<file path="src/rtl/fp_addsub_seq.sv">
// Handshake sequencer for the double-precision add/sub datapath.
// Drives the stage code and latched operands; returns result or error.
module fp_addsub_seq #(
   parameter int NORM_MAX = 56,
   parameter int CNT_W    = 6
) (
   input  logic        clk,
   input  logic        rst_n,
   input  logic        flush,
   input  logic        in_valid,
   output logic        in_ready,
   input  logic [63:0] in_op1,
   input  logic [63:0] in_op2,
   input  logic [2:0]  in_mode,
   output logic [63:0] operand_1,
   output logic [63:0] operand_2,
   output logic [2:0]  mode,
   output logic [3:0]  state,
   input  logic        norm_done,
   input  logic [63:0] dp_result,
   output logic        out_valid,
   input  logic        out_ready,
   output logic [63:0] out_result,
   output logic        out_err,
   output logic        busy
);

   typedef enum logic [3:0] {
      S_IDLE = 4'd0,
      S_COMP = 4'd1,
      S_ADD  = 4'd2,
      S_NORM = 4'd3,
      S_DONE = 4'd4
   } state_t;

   localparam logic [63:0] QNAN = 64'h7FF8_0000_0000_0000;
   localparam logic [CNT_W-1:0] CNT_MAX = CNT_W'(NORM_MAX);

   state_t           state_q, state_d;
   logic [63:0]      op1_q, op1_d;
   logic [63:0]      op2_q, op2_d;
   logic [2:0]       mode_q, mode_d;
   logic [63:0]      res_q, res_d;
   logic             err_q, err_d;
   logic             vld_q, vld_d;
   logic [CNT_W-1:0] cnt_q, cnt_d;

   assign in_ready   = (state_q == S_IDLE) && !flush;
   assign busy       = (state_q != S_IDLE);
   assign state      = state_q;
   assign operand_1  = op1_q;
   assign operand_2  = op2_q;
   assign mode       = mode_q;
   assign out_valid  = vld_q;
   assign out_result = res_q;
   assign out_err    = err_q;

   always_comb begin
      state_d = state_q;
      op1_d   = op1_q;
      op2_d   = op2_q;
      mode_d  = mode_q;
      res_d   = res_q;
      err_d   = err_q;
      cnt_d   = cnt_q;
      if (flush) begin
         state_d = S_IDLE;
         err_d   = 1'b0;
         cnt_d   = '0;
      end else begin
         unique case (state_q)
            S_IDLE: begin
               if (in_valid) begin
                  op1_d  = in_op1;
                  op2_d  = in_op2;
                  mode_d = in_mode;
                  // modes with bit 1 set (2,3,6,7) are illegal
                  if (in_mode[1]) begin
                     state_d = S_DONE;
                     res_d   = '0;
                     err_d   = 1'b1;
                  end else begin
                     state_d = S_COMP;
                  end
               end
            end
            S_COMP: state_d = S_ADD;
            S_ADD: begin
               state_d = S_NORM;
               cnt_d   = CNT_W'(1);
            end
            S_NORM: begin
               if (norm_done) begin
                  state_d = S_DONE;
                  res_d   = dp_result;
                  err_d   = 1'b0;
               end else if (cnt_q == CNT_MAX) begin
                  state_d = S_DONE;
                  res_d   = QNAN;
                  err_d   = 1'b1;
               end else begin
                  cnt_d = cnt_q + CNT_W'(1);
               end
            end
            S_DONE: begin
               if (out_ready) state_d = S_IDLE;
            end
            default: state_d = S_IDLE;
         endcase
      end
      vld_d = (state_d == S_DONE);
   end

   always_ff @(posedge clk or negedge rst_n) begin
      if (!rst_n) begin
         state_q <= S_IDLE;
         op1_q   <= '0;
         op2_q   <= '0;
         mode_q  <= '0;
         res_q   <= '0;
         err_q   <= 1'b0;
         vld_q   <= 1'b0;
         cnt_q   <= '0;
      end else begin
         state_q <= state_d;
         op1_q   <= op1_d;
         op2_q   <= op2_d;
         mode_q  <= mode_d;
         res_q   <= res_d;
         err_q   <= err_d;
         vld_q   <= vld_d;
         cnt_q   <= cnt_d;
      end
   end

endmodule
</file>
<file path="config.mk">
export PLATFORM = asap7
export DESIGN_NAME = fp_addsub_seq
export DESIGN_NICKNAME = d
export VERILOG_FILES = /design/src/rtl/fp_addsub_seq.sv
export SDC_FILE = /design/constraint.sdc
export NUM_CORES = 1
export LEC_CHECK = 0
export BUFFER_PORTS_ARGS = -buffer_cell BUFx3_ASAP7_75t_R
export CORE_UTILIZATION = 30
export CORNER = TC
export CTS_CLUSTER_DIAMETER = 25
export CTS_CLUSTER_SIZE = 12
export DETAILED_ROUTE_END_ITERATION = 6
export PLACE_DENSITY = 0.52
export SLEW_MARGIN = 25
export SYNTH_ARGS = -nofsm -noshare
export SYNTH_HDL_FRONTEND = slang
export SYNTH_SLANG_ARGS = --single-unit
export TNS_END_PERCENT = 100
</file>
<file path="constraint.sdc">
# times in ps, capacitances in fF
create_clock -name clk -period 250 [get_ports clk]
set_input_delay 50 -clock clk [delete_from_list [all_inputs] [get_ports clk]]
set_output_delay 50 -clock clk [all_outputs]
set_load 1 [all_outputs]
</file>
# Word-level counts from Yosys, hierarchy flattened
# Cells that the tools add are included.
[classes] n_addsub=1 n_eq_ne=14 muxes=22 bitwise=1 reduce_logical=11
[op_table] op="two-way mux 64 bit" count=4
[op_table] op="case mux 64 bit (2 select lines)" count=1
[op_table] op="two-way mux 4 bit" count=5
[op_table] op="case mux 4 bit (5 select lines)" count=1
[op_table] op="two-way mux 6 bit" count=3
[op_table] op="inequality test 3 bit (second input constant)" count=5
[op_table] op="case mux 6 bit (2 select lines)" count=1
[op_table] op="equality test 4 x 2 -> 1 bit (second input constant)" count=2
[op_table] op="equality test 4 x 3 -> 1 bit (second input constant)" count=2
[op_table] op="adder 6 x 1 -> 6 bit (second input constant)" count=1
[op_table] op="equality test 6 bit (second input constant)" count=1
[op_table] op="AND reduction 3 bit" count=2
[op_table] op="nonzero test 3 bit" count=2
[op_table] op="two-way mux 1 bit" count=5
[op_table] op="AND reduction 5 bit" count=1
[op_table] op="equality test 4 x 1 -> 1 bit (second input constant)" count=1
[op_table] op="zero test 4 bit" count=1
[op_table] op="inequality test 2 bit (second input constant)" count=2
[op_table] op="inequality test 4 bit (second input constant)" count=1
[op_table] op="AND reduction 4 bit" count=1
[op_table] op="nonzero test 4 bit" count=1
[op_table] op="two-way mux 3 bit" count=1
[op_table] op="case mux 1 bit (2 select lines)" count=1
[op_table] op="nonzero test 2 bit" count=1
[op_table] op="other kinds (3)" count=3
[word_totals] regBits=207 in_bits=201 wordCells=57

# Logic depth before layout (Yosys ltp)
# Gate-level depths: netlist (run 1).
[logic_depth] ltp_word=6 ltp_mapped=7

# Worst setup path before layout (run 1)
# OpenSTA, ideal clock, no wires.
[synth_timing] path_type="reg-to-reg" start="reg state_q[0] (netlist: state[0])" end="reg res_q[53] (netlist: out_result[53])" setup_time_ps=28.2 t_arrival_ps=237.5 required_ps=221.8 path_slack_ps=-15.7 stages_incl_launch_ff=8 synth_period_minus_slack_ps=265.7 path_cell_list="DFFASRHQNx1 > INVx4 > AND3x1 > BUFx6f > NAND2x2 > OR2x6 > BUFx4f > OAI22x1"
[synth_between] elab_chain_len=3 elab_cells_between_ends=8 cone_classes="eq/ne (4); mux (1); reduce/logical (3)"
[synth_rtl] element="start: declaration" line="39" rtl="state_t state_q, state_d;"
[synth_rtl] element="start signal: assignment" line="125" rtl="state_q <= state_d;"
[synth_rtl] element="equality test 4 x 2 -> 1 bit / zero test 4 bit (equally long branches)" line="71" rtl="unique case (state_q)"
[synth_rtl] element="inequality test 3 bit (no source line) (tied with other cells)"
[synth_rtl] element="AND reduction 5 bit (no source line)"
[synth_rtl] element="end signal: assignment" line="129" rtl="res_q <= res_d;"
[synth_rtl] element="end: declaration" line="43" rtl="logic [63:0] res_q, res_d;"
# Several ways; a longest one is shown, not always the timed one.
# A chain may end at the register's enable or synchronous reset.

# Worst setup path in the final report (run 1)
[layout_timing] start="reg state_q[1] (netlist: state[1])" end="reg res_q[12] (netlist: out_result[12])"
# Same word-level chain as after synthesis.

==> results.yml, run 1 <==
floorplan:
  die_w_um: 22.8
  die_h_um: 22.8
  io_pins: 404
  start_util: 0.305
  core.rowCount: 76
  core-area_sq_um: 427
  die_area_sq_um: 521
setup_path:
  worstPathArrival_ps: 370
  crit_family: "buffers and inverters"
  critPathMaxStageDelay_ps: 70
  endpoint: "out_result[12]"
  cp.required_ps: 325
  timing.rr.start: "state[1]"
  critPathLaunchType: "flip-flop"
  path_depth: 8
  critPathCaptureType: "flip-flop"
  crit_buf_inv: 5
  worstPathMaxFanout: 9
  rr_worst_depth: 8
  critPathLaunch: "state[1]"
  r2r_slack_ps: -45
  timing.rr.end: "out_result[12]"
  critPathSlowestCell: "DFFASRHQNx1"
  worst_path_most_repeated_cell: "BUFx3"
  crit_type: "flip-flop to flip-flop"
  crit_path_cell_trace: "BUFx3 -> INVx3 -> AND3x1 -> BUFx6f -> BUFx12f -> AND3x4 -> BUFx3 -> AO32x1"
yosys:
  synth_compound_area_frac: 0.174
  ys_async_sr_fraction: 1.00
  yosysWarnings: 1
  synth_simple_gate_area_frac: 0.125
  synth_top_flop_cell: "DFFASRHQNx1"
  synthCells: 854
  yosys.area.top_type: "DFFASRHQNx1"
  ys_seq_area_frac: 0.598
  netlist_top_cells_area: "DFFASRHQNx1, AND2x2, AO21x1"
  synth_xor_xnor_area_share: 0
  avgSynthCellArea_sq_um: 0.152
  ys_seq_elements: 205
  ys_types: 38
  synth_comb_area_leader: "compound AO/OA/AOI/OAI gates"
  synth_top_area_share: 0.598
  syn-cell-area_sq_um: 130
  yosys.area_share.adder: 0
cts:
  cts_tree: "done"
  htreeDepth: 1
  insertion_delay_ps: 94
  cts_buffers: 21
  clockRootBuffer: "BUFx4"
  ctsLongestPathBuffers: 3
  clkTransAtPathRegs_ps: 18
  clock_sink_count: 205
global_routing:
  grt_max_degree: 42
  grt_overflow: 0
  grt_pass1_vias: 11300
  grt_usage: 0.0938
  grt_pass1_wl_um: 6260
worst_hold_path:
  hold_class: "input port to flip-flop"
  hold_path_depth: 5
layout:
  fin_nets: 2150
  seqCellArea_sq_um: 77.7
  fill_cells: 2163
  layout_commonest_cell: "BUFx3"
  drive_gt1_frac: 0.582
  multi_input_area_sq_um: 39.8
  fin_util: 0.529
  stdcell_area_sq_um: 226
  syn2layout_area_growth_pct: 73.6
  layout_common_cells: "BUFx3, BUFx2, INVx1, DFFASRHQNx1, TIEHIx1"
  antennaDiodeCount: 0
  finalNonFillerCells: 2101
detailed_routing:
  via_count: 12200
  dr.pass1.iters: 4
  postRouteWirelength_um: 4250
  ant_nets: 0
  drt_iter0_drc: 252
  viasPerCell: 5.80
  wire_per_inst_um: 2.02
  drc_errors: 0
sta:
  maxSlewHeadroom: 0.577
  max_freq_mhz: 3390
  period_share: 1.18
  fin_crit_ps: 295
  finClkSkew_ps: 6.10
  worstMarginPinSlew_ps: 135
  rsz0062_at_grt: "true"
  fin_ws_ps: -44.7
  hold_viol_final: 0
  setup_tns_ps: -6945
  setup_viol: 208
  slew_viol_final: 0
pwr:
  ir_drop_mv: 4.88
  leakage_nw: 203
  pwr-share-comb: 0.394
  p_per_area_mw_per_mm2: 11700
  internal_power_w: 0.00184
  clkPwrFrac: 0.224
  power_frac_seq: 0.382
  power.switching_w: 0.000798
  power_w: 0.00264
  switching_share: 0.302
placement:
  io_buffers: 402
  hpwl_um: 2870
  gp_congestion: 0.562
  placed_cells: 1629
  placed_area_sq_um: 182
job:
  maxCapViolCount: 0
status:
  status: "complete, but fails checks"
  violations: "setup timing"
-- sequential cells by signal, indices dropped and copies added (netlist names) --
name,flops
cnt_q,6
mode,3
operand_1,64
operand_2,64
out_err,1
out_result,64
state,3
-- logic make-up after synthesis --
logic type      after synthesis
compound gates              214
buf+inv                     256
simple gates                177
other cells                   2
flops                       205
-- metrics by stage --
| stage | setup WS (ps) | hold slack (ps) |
|---|---|---|
| global placement | -11.6 | 56.7 |
| CTS | -55.8 | 0.0262 |
| floorplan | -7.33 | 28.8 |
| detailed placement | -17.3 | 56.9 |
| finish | -44.7 | 7.15 |
| global route | -53.1 | -0.152 |
-- tightest hold or removal path, stage by stage --
cell	delay, ps
BUFx2	15
BUFx3	16
BUFx2	17
NOR2x1	10
OAI22x1	9
-- power by group through the flow --
stage               Clock [W]  Combinational, W  Sequential [W]
floorplan                   0          0.000405         0.00102
global placement            0          0.000838         0.00103
detailed placement          0          0.000838         0.00103
CTS                  0.000608          0.000983         0.00101
global route         0.000637           0.00109         0.00101
finish               0.000592           0.00104         0.00101
-- routing by layer --
| layer | GRT usage | up-vias | share of wire | wire, um |
|---|---|---|---|---|
| M7 | 0 | - | 0 | 0 |
| M6 | 0 | 2 | 0 | 0 |
| M5 | 0.0355 | 2 | 0.068 | 288 |
| M4 | 0.0347 | 290 | 0.098 | 416 |
| M3 | 0.188 | 775 | 0.48 | 2040 |
| M2 | 0.202 | 6501 | 0.35 | 1510 |
| M1 | - | 4624 | - | - |
-- repair_timing --
item                                    4_1_cts  5_1_grt
endpoints found under the setup margin      217      290
hold buffers                                278      108
setup buffers                                16       26
resized for setup                            97       16
pin swaps                                    14       12
endpoints found under the hold margin       225      108
gates cloned                                 24        1
-- synth_stat cells, types with 5 or more instances --
cell type      n
BUFx3         10
DFFASRHQNx1  205
BUFx2         27
AO21x2        12
AO32x1        19
NOR2x1        19
BUFx6f         7
OA21x2         5
OAI22x1       13
OAI21x1        6
AO21x1       120
AO22x2        30
AND2x2       129
INVx1        207
-- worst min-delay path by stage --
stage                         from        endpoint  slack [ps]
floorplan                    rst_n        cnt_q[0]          29
global placement    out_result[54]  out_result[54]          57
detailed placement  out_result[61]  out_result[61]          57
CTS                  dp_result[48]  out_result[48]        0.03
global route            in_op1[53]   operand_1[53]        -0.2
finish               dp_result[59]  out_result[59]           7
-- area by class of cell --
cell class	count	area share
clock buffer	22	0.0156
clock inverter	1	0.000646
inverter	210	0.0413
multi-input combinational	394	0.176
sequential	205	0.344
tap	152	0.0196
tie	206	0.0399
timing repair buffer	911	0.362
No activity file was read; power rests on OpenSTA's default activity.
==> run 2: changes to the inputs <==
--- a/config.mk
+++ b/config.mk
@@ -12,5 +12,5 @@
 export CTS_CLUSTER_SIZE = 12
 export DETAILED_ROUTE_END_ITERATION = 6
-export PLACE_DENSITY = 0.52
+export PLACE_DENSITY = 0.51
 export SLEW_MARGIN = 25
 export SYNTH_ARGS = -nofsm -noshare
==> constraint.sdc (replaced) <==
# times in ps, capacitances in fF
create_clock -name clk -period 382 [get_ports clk]
set_input_delay 19.1 -clock clk [delete_from_list [all_inputs] [get_ports clk]]
set_output_delay 19.1 -clock clk [all_outputs]
set_load 1 [all_outputs]
==> run 2 against run 1 <==
The run now ends clean. Clock-buffer cell count did not move. Clock power fell by 35%. Setup slack improved by 80 ps. Final area rose by 1.8%. Sequential share of layout area fell by 0.62 points. Via count rose by 5.8%. Critical path depth fell by 2. Global-route usage fell by 0.61 points. Maximum frequency fell by 15%. Utilization rose by 0.98 points. Critical path type unchanged. Critical endpoint is now out_result[47].
==> results.yml, run 2 (synthesis results as in run 1) <==
global_routing:
  grt_pass1_vias: 10900
  grt_max_degree: 81
  grt_pass1_wl_um: 5920
  grt_overflow: 0
  grt_usage: 0.0877
layout:
  layout_common_cells: "BUFx2, BUFx3, INVx1, DFFASRHQNx1, TIEHIx1"
  antennaDiodeCount: 0
  finalNonFillerCells: 2288
  layout_commonest_cell: "BUFx2"
  fill_cells: 2199
  syn2layout_area_growth_pct: 76.8
  fin_nets: 2337
  drive_gt1_frac: 0.615
placement:
  io_buffers: 402
  hpwl_um: 2670
  placed_cells: 1578
  gp_congestion: 0.573
floorplan:
  start_util: 0.305
  core-area_sq_um: 427
  core.rowCount: 76
  die_w_um: 22.8
  die_area_sq_um: 521
  die_h_um: 22.8
  io_pins: 404
status:
  status: "finished, final reports clean"
sta:
  hold_viol_final: 0
  max_freq_mhz: 2880
  fin_crit_ps: 347
  setup_viol: 0
  finClkSkew_ps: 5.73
  period_share: 0.908
  worstMarginPinSlew_ps: 260
  slew_viol_final: 0
  rsz0062_at_grt: "false"
  setup_tns_ps: 0
  maxSlewHeadroom: 0.186
setup_path:
  cp.required_ps: 467
  critPathLaunchType: "flip-flop"
  worstPathArrival_ps: 432
  worstPathMaxFanout: 34
  crit_type: "flip-flop to flip-flop"
  critPathCaptureType: "flip-flop"
cts:
  insertion_delay_ps: 93
  ctsLongestPathBuffers: 3
  clkTransAtPathRegs_ps: 18
  htreeDepth: 1
  clockRootBuffer: "BUFx4"
  postCtsSetupRepairBufs: 0
  clock_sink_count: 205
  cts_tree: "done"
  postCtsHoldBufs: 323
  cts_buffers: 21
job:
  maxCapViolCount: 0
pwr:
  leakage_nw: 195
  p_per_area_mw_per_mm2: 7410
  ir_drop_mv: 2.96
detailed_routing:
  drc_errors: 0
  dr.pass1.iters: 4
  ant_nets: 0
  viasPerCell: 5.64
  drt_iter0_drc: 169
  via_count: 12900
  postRouteWirelength_um: 4120
  wire_per_inst_um: 1.80
worst_hold_path:
  hold_class: "input port to flip-flop"
-- run 2: through the flow --
stage               setup slack (ps)   util  instance area [sq um]  total power [W]  hold slack [ps]
floorplan                        116      -                    139         0.000931            -2.06
global placement                64.8  0.412                    176          0.00120             32.8
detailed placement              62.6  0.412                    176          0.00120             30.2
CTS                             37.1  0.477                    203          0.00165            -46.6
global route                    22.9  0.539                    230          0.00177            0.414
finish                          35.3  0.539                    230          0.00170             9.03
-- run 2: routing by layer --
metal | GRT usage | share of wire | routed length, um
M7 | 0.00182 | 0.0022 | 9
M6 | 0 | 0 | 0
M5 | 0.0328 | 0.062 | 255
M4 | 0.0374 | 0.10 | 428
M3 | 0.176 | 0.49 | 2040
M2 | 0.184 | 0.34 | 1390
-- run 2: path summary, 6_finish.rpt --
check	from	endpoint	slack, ps	cells past startpoint
max	state[0]	out_result[47]	35	6
min	in_op2[59]	operand_2[59]	9	6
max reg2reg	state[0]	out_result[47]	35	6
min reg2reg	mode[1]	mode[1]	57	1
max in group asynchronous	rst_n	out_result[20]	242	7
min in group asynchronous	rst_n	out_result[47]	18	6
-- run 2: report_power, final --
part / internal (W) / switching (W)
clock network: 0.000179 / 0.000209
registers: 0.000626 / 0.0000355
logic: 0.000381 / 0.000273
total: 0.00119 / 0.000518
-- run 2: critical path, stage by stage (launching register included) --
cell and delay (ps):
DFFASRHQNx1 87, INVx4 17, AND3x1 56, OAI21x1 31, AO21x2 68, AO22x2 44, BUFx2 20
-- run 2: cell type report --
class	count	area, sq um	share of cell area
clock buffer	22	3.53	0.0154
tie	206	9.01	0.0392
inverter	210	9.27	0.0403
sequential	205	77.7	0.338
multi-input combinational	391	38.8	0.169
tap	152	4.43	0.0193
clock inverter	1	0.146	0.000634
timing repair buffer	1101	86.9	0.378
==> run 3: changes to the inputs <==
- CELL_PAD_IN_SITES_DETAIL_PLACEMENT: not set -> 1
- CELL_PAD_IN_SITES_GLOBAL_PLACEMENT: not set -> 1
- PLACE_DENSITY: 0.51 -> 0.62
==> run 3 against run 2 <==
Clock power grew 2%. Sequential share of layout area shrank 0.075 points. Utilization grew 0.12 points. Global-route usage grew 0.73 points. Routed wire length grew 22%. Worst hold slack lost 1.9 ps. Register-to-register slack lost 6 ps. Clock-buffer cell count is the same. Sequential power is essentially flat.
==> results.yml, run 3 (synthesis results as in run 1) <==
status:
  status: "finished, final reports clean"
floorplan:
  die_area_sq_um: 521
  core-area_sq_um: 427
  die_w_um: 22.8
  start_util: 0.305
  io_pins: 404
  die_h_um: 22.8
  core.rowCount: 76
pwr:
  leakage_nw: 196
  switching_share: 0.312
  clkPwrFrac: 0.228
  ir_drop_mv: 2.58
  power_frac_seq: 0.384
  pwr-share-comb: 0.387
  power.switching_w: 0.000538
  internal_power_w: 0.00119
  p_per_area_mw_per_mm2: 7490
worst_hold_path:
  hold_path_end: "out_result[10]"
  hold_class: "input port to flip-flop"
  hold_path_depth: 6
  hp-start: "dp_result[10]"
layout:
  multi_input_area_sq_um: 38.8
  layout_commonest_cell: "BUFx2"
  syn2layout_area_growth_pct: 77.2
  antennaDiodeCount: 0
  fill_cells: 3281
  drive_gt1_frac: 0.616
  layout_common_cells: "BUFx2, BUFx3, INVx1, DFFASRHQNx1, TIEHIx1"
  fin_nets: 2344
  seqCellArea_sq_um: 77.7
detailed_routing:
  via_count: 13400
  wl_m3_um: 2600
  drc_errors: 0
  dr.pass1.iters: 3
  drt_iter0_drc: 208
  viasPerCell: 5.85
  wl_m4_um: 446
  wire_per_inst_um: 2.18
  drt-m2-wl_um: 1680
  postRouteWirelength_um: 5020
  ant_nets: 0
placement:
  io_buffers: 402
  gp_congestion: 0.555
  hpwl_um: 2840
sta:
  worstMarginPinSlew_ps: 191
  maxSlewHeadroom: 0.404
  fin_crit_ps: 353
  setup_tns_ps: 0
  slew_viol_final: 0
  max_freq_mhz: 2830
  whs_ps: 7.15
  rsz0062_at_grt: "false"
  period_share: 0.924
  hold_viol_final: 0
  setup_viol: 0
  finClkSkew_ps: 9.67
cts:
  clkTransAtPathRegs_ps: 18
  cts_buffers: 21
  ctsLongestPathBuffers: 3
  insertion_delay_ps: 98
  clockRootBuffer: "BUFx4"
  clock_sink_count: 205
  cts_tree: "done"
  cts_resized: 0
  htreeDepth: 1
setup_path:
  timing.rr.start: "state[0]"
  r2r_slack_ps: 29
  timing.rr.end: "operand_2[45]"
  cp.required_ps: 461
  worstPathArrival_ps: 432
  rr_worst_depth: 7
  critPathCaptureType: "flip-flop"
  critPathLaunchType: "flip-flop"
  worstPathMaxFanout: 66
  crit_type: "flip-flop to flip-flop"
global_routing:
  grt_pass1_vias: 11500
  grt_usage: 0.0950
  grt_overflow: 0
  grt_max_degree: 67
  grt_pass1_wl_um: 6350
job:
  maxCapViolCount: 0
==> run 3: stage by stage <==
step / area, sq um / instances / util / setup WS (ps) / total power, W
floorplan: 139 / 1058 / - / 116 / 0.000931
global placement: 176 / 1579 / 0.413 / 65.6 / 0.00120
detailed placement: 176 / 1579 / 0.413 / 59.0 / 0.00120
CTS: 203 / 1925 / 0.476 / 38.4 / 0.00166
global route: 230 / 2296 / 0.540 / 22.8 / 0.00179
finish: 230 / 2296 / 0.540 / 29.1 / 0.00172
==> run 3: worst max path at each step <==
stage / from / end / depth (start not counted) / slack, ps
after CTS: state[0] / out_result[18] / 6 / 38
after floorplan: state[0] / out_result[53] / 7 / 116
after detailed placement: state[0] / out_result[18] / 5 / 59
after global routing: state[0] / out_result[19] / 6 / 23
after global placement: state[0] / out_result[42] / 5 / 66
final: state[0] / operand_2[45] / 7 / 29
==> run 3: metal layers <==
layer | GRT usage | share of wire | up-vias
M1 | - | - | 5010
M4 | 0.0410 | 0.089 | 305
M3 | 0.197 | 0.52 | 840
M7 | 0 | 0 | -
M5 | 0.0333 | 0.057 | 0
M6 | 0 | 0 | 0
M2 | 0.194 | 0.34 | 7285
==> run 3: repair_timing <==
item / in CTS / in global routing
hold endpoints to repair: 257 / 163
setup buffers: 0 / 0
setup endpoints to repair: 0 / 0
hold buffers: 322 / 371
==> run 3: critical path: stages, from the launching register on <==
cell,delay (ps)
DFFASRHQNx1,86
AND3x4,44
AND3x2,35
BUFx6f,32
AND2x2,42
BUFx2,18
AO21x1,14
BUFx2,18
==> run 3: cell type report <==
cell class | count | share of cell area
clock buffer | 22 | 0.0153
clock inverter | 2 | 0.000949
inverter | 210 | 0.0403
multi-input combinational | 391 | 0.169
sequential | 205 | 0.337
tap | 152 | 0.0192
tie | 206 | 0.0391
timing repair buffer | 1108 | 0.379
==> run 3: power by group through the flow <==
| stage | logic, W | clock network [W] | registers, W |
|---|---|---|---|
| finish | 0.000668 | 0.000393 | 0.000663 |
| global route | 0.000700 | 0.000421 | 0.000667 |
| CTS | 0.000592 | 0.000402 | 0.000661 |
| detailed placement | 0.000532 | 0 | 0.000673 |
| global placement | 0.000530 | 0 | 0.000672 |
| floorplan | 0.000262 | 0 | 0.000669 |
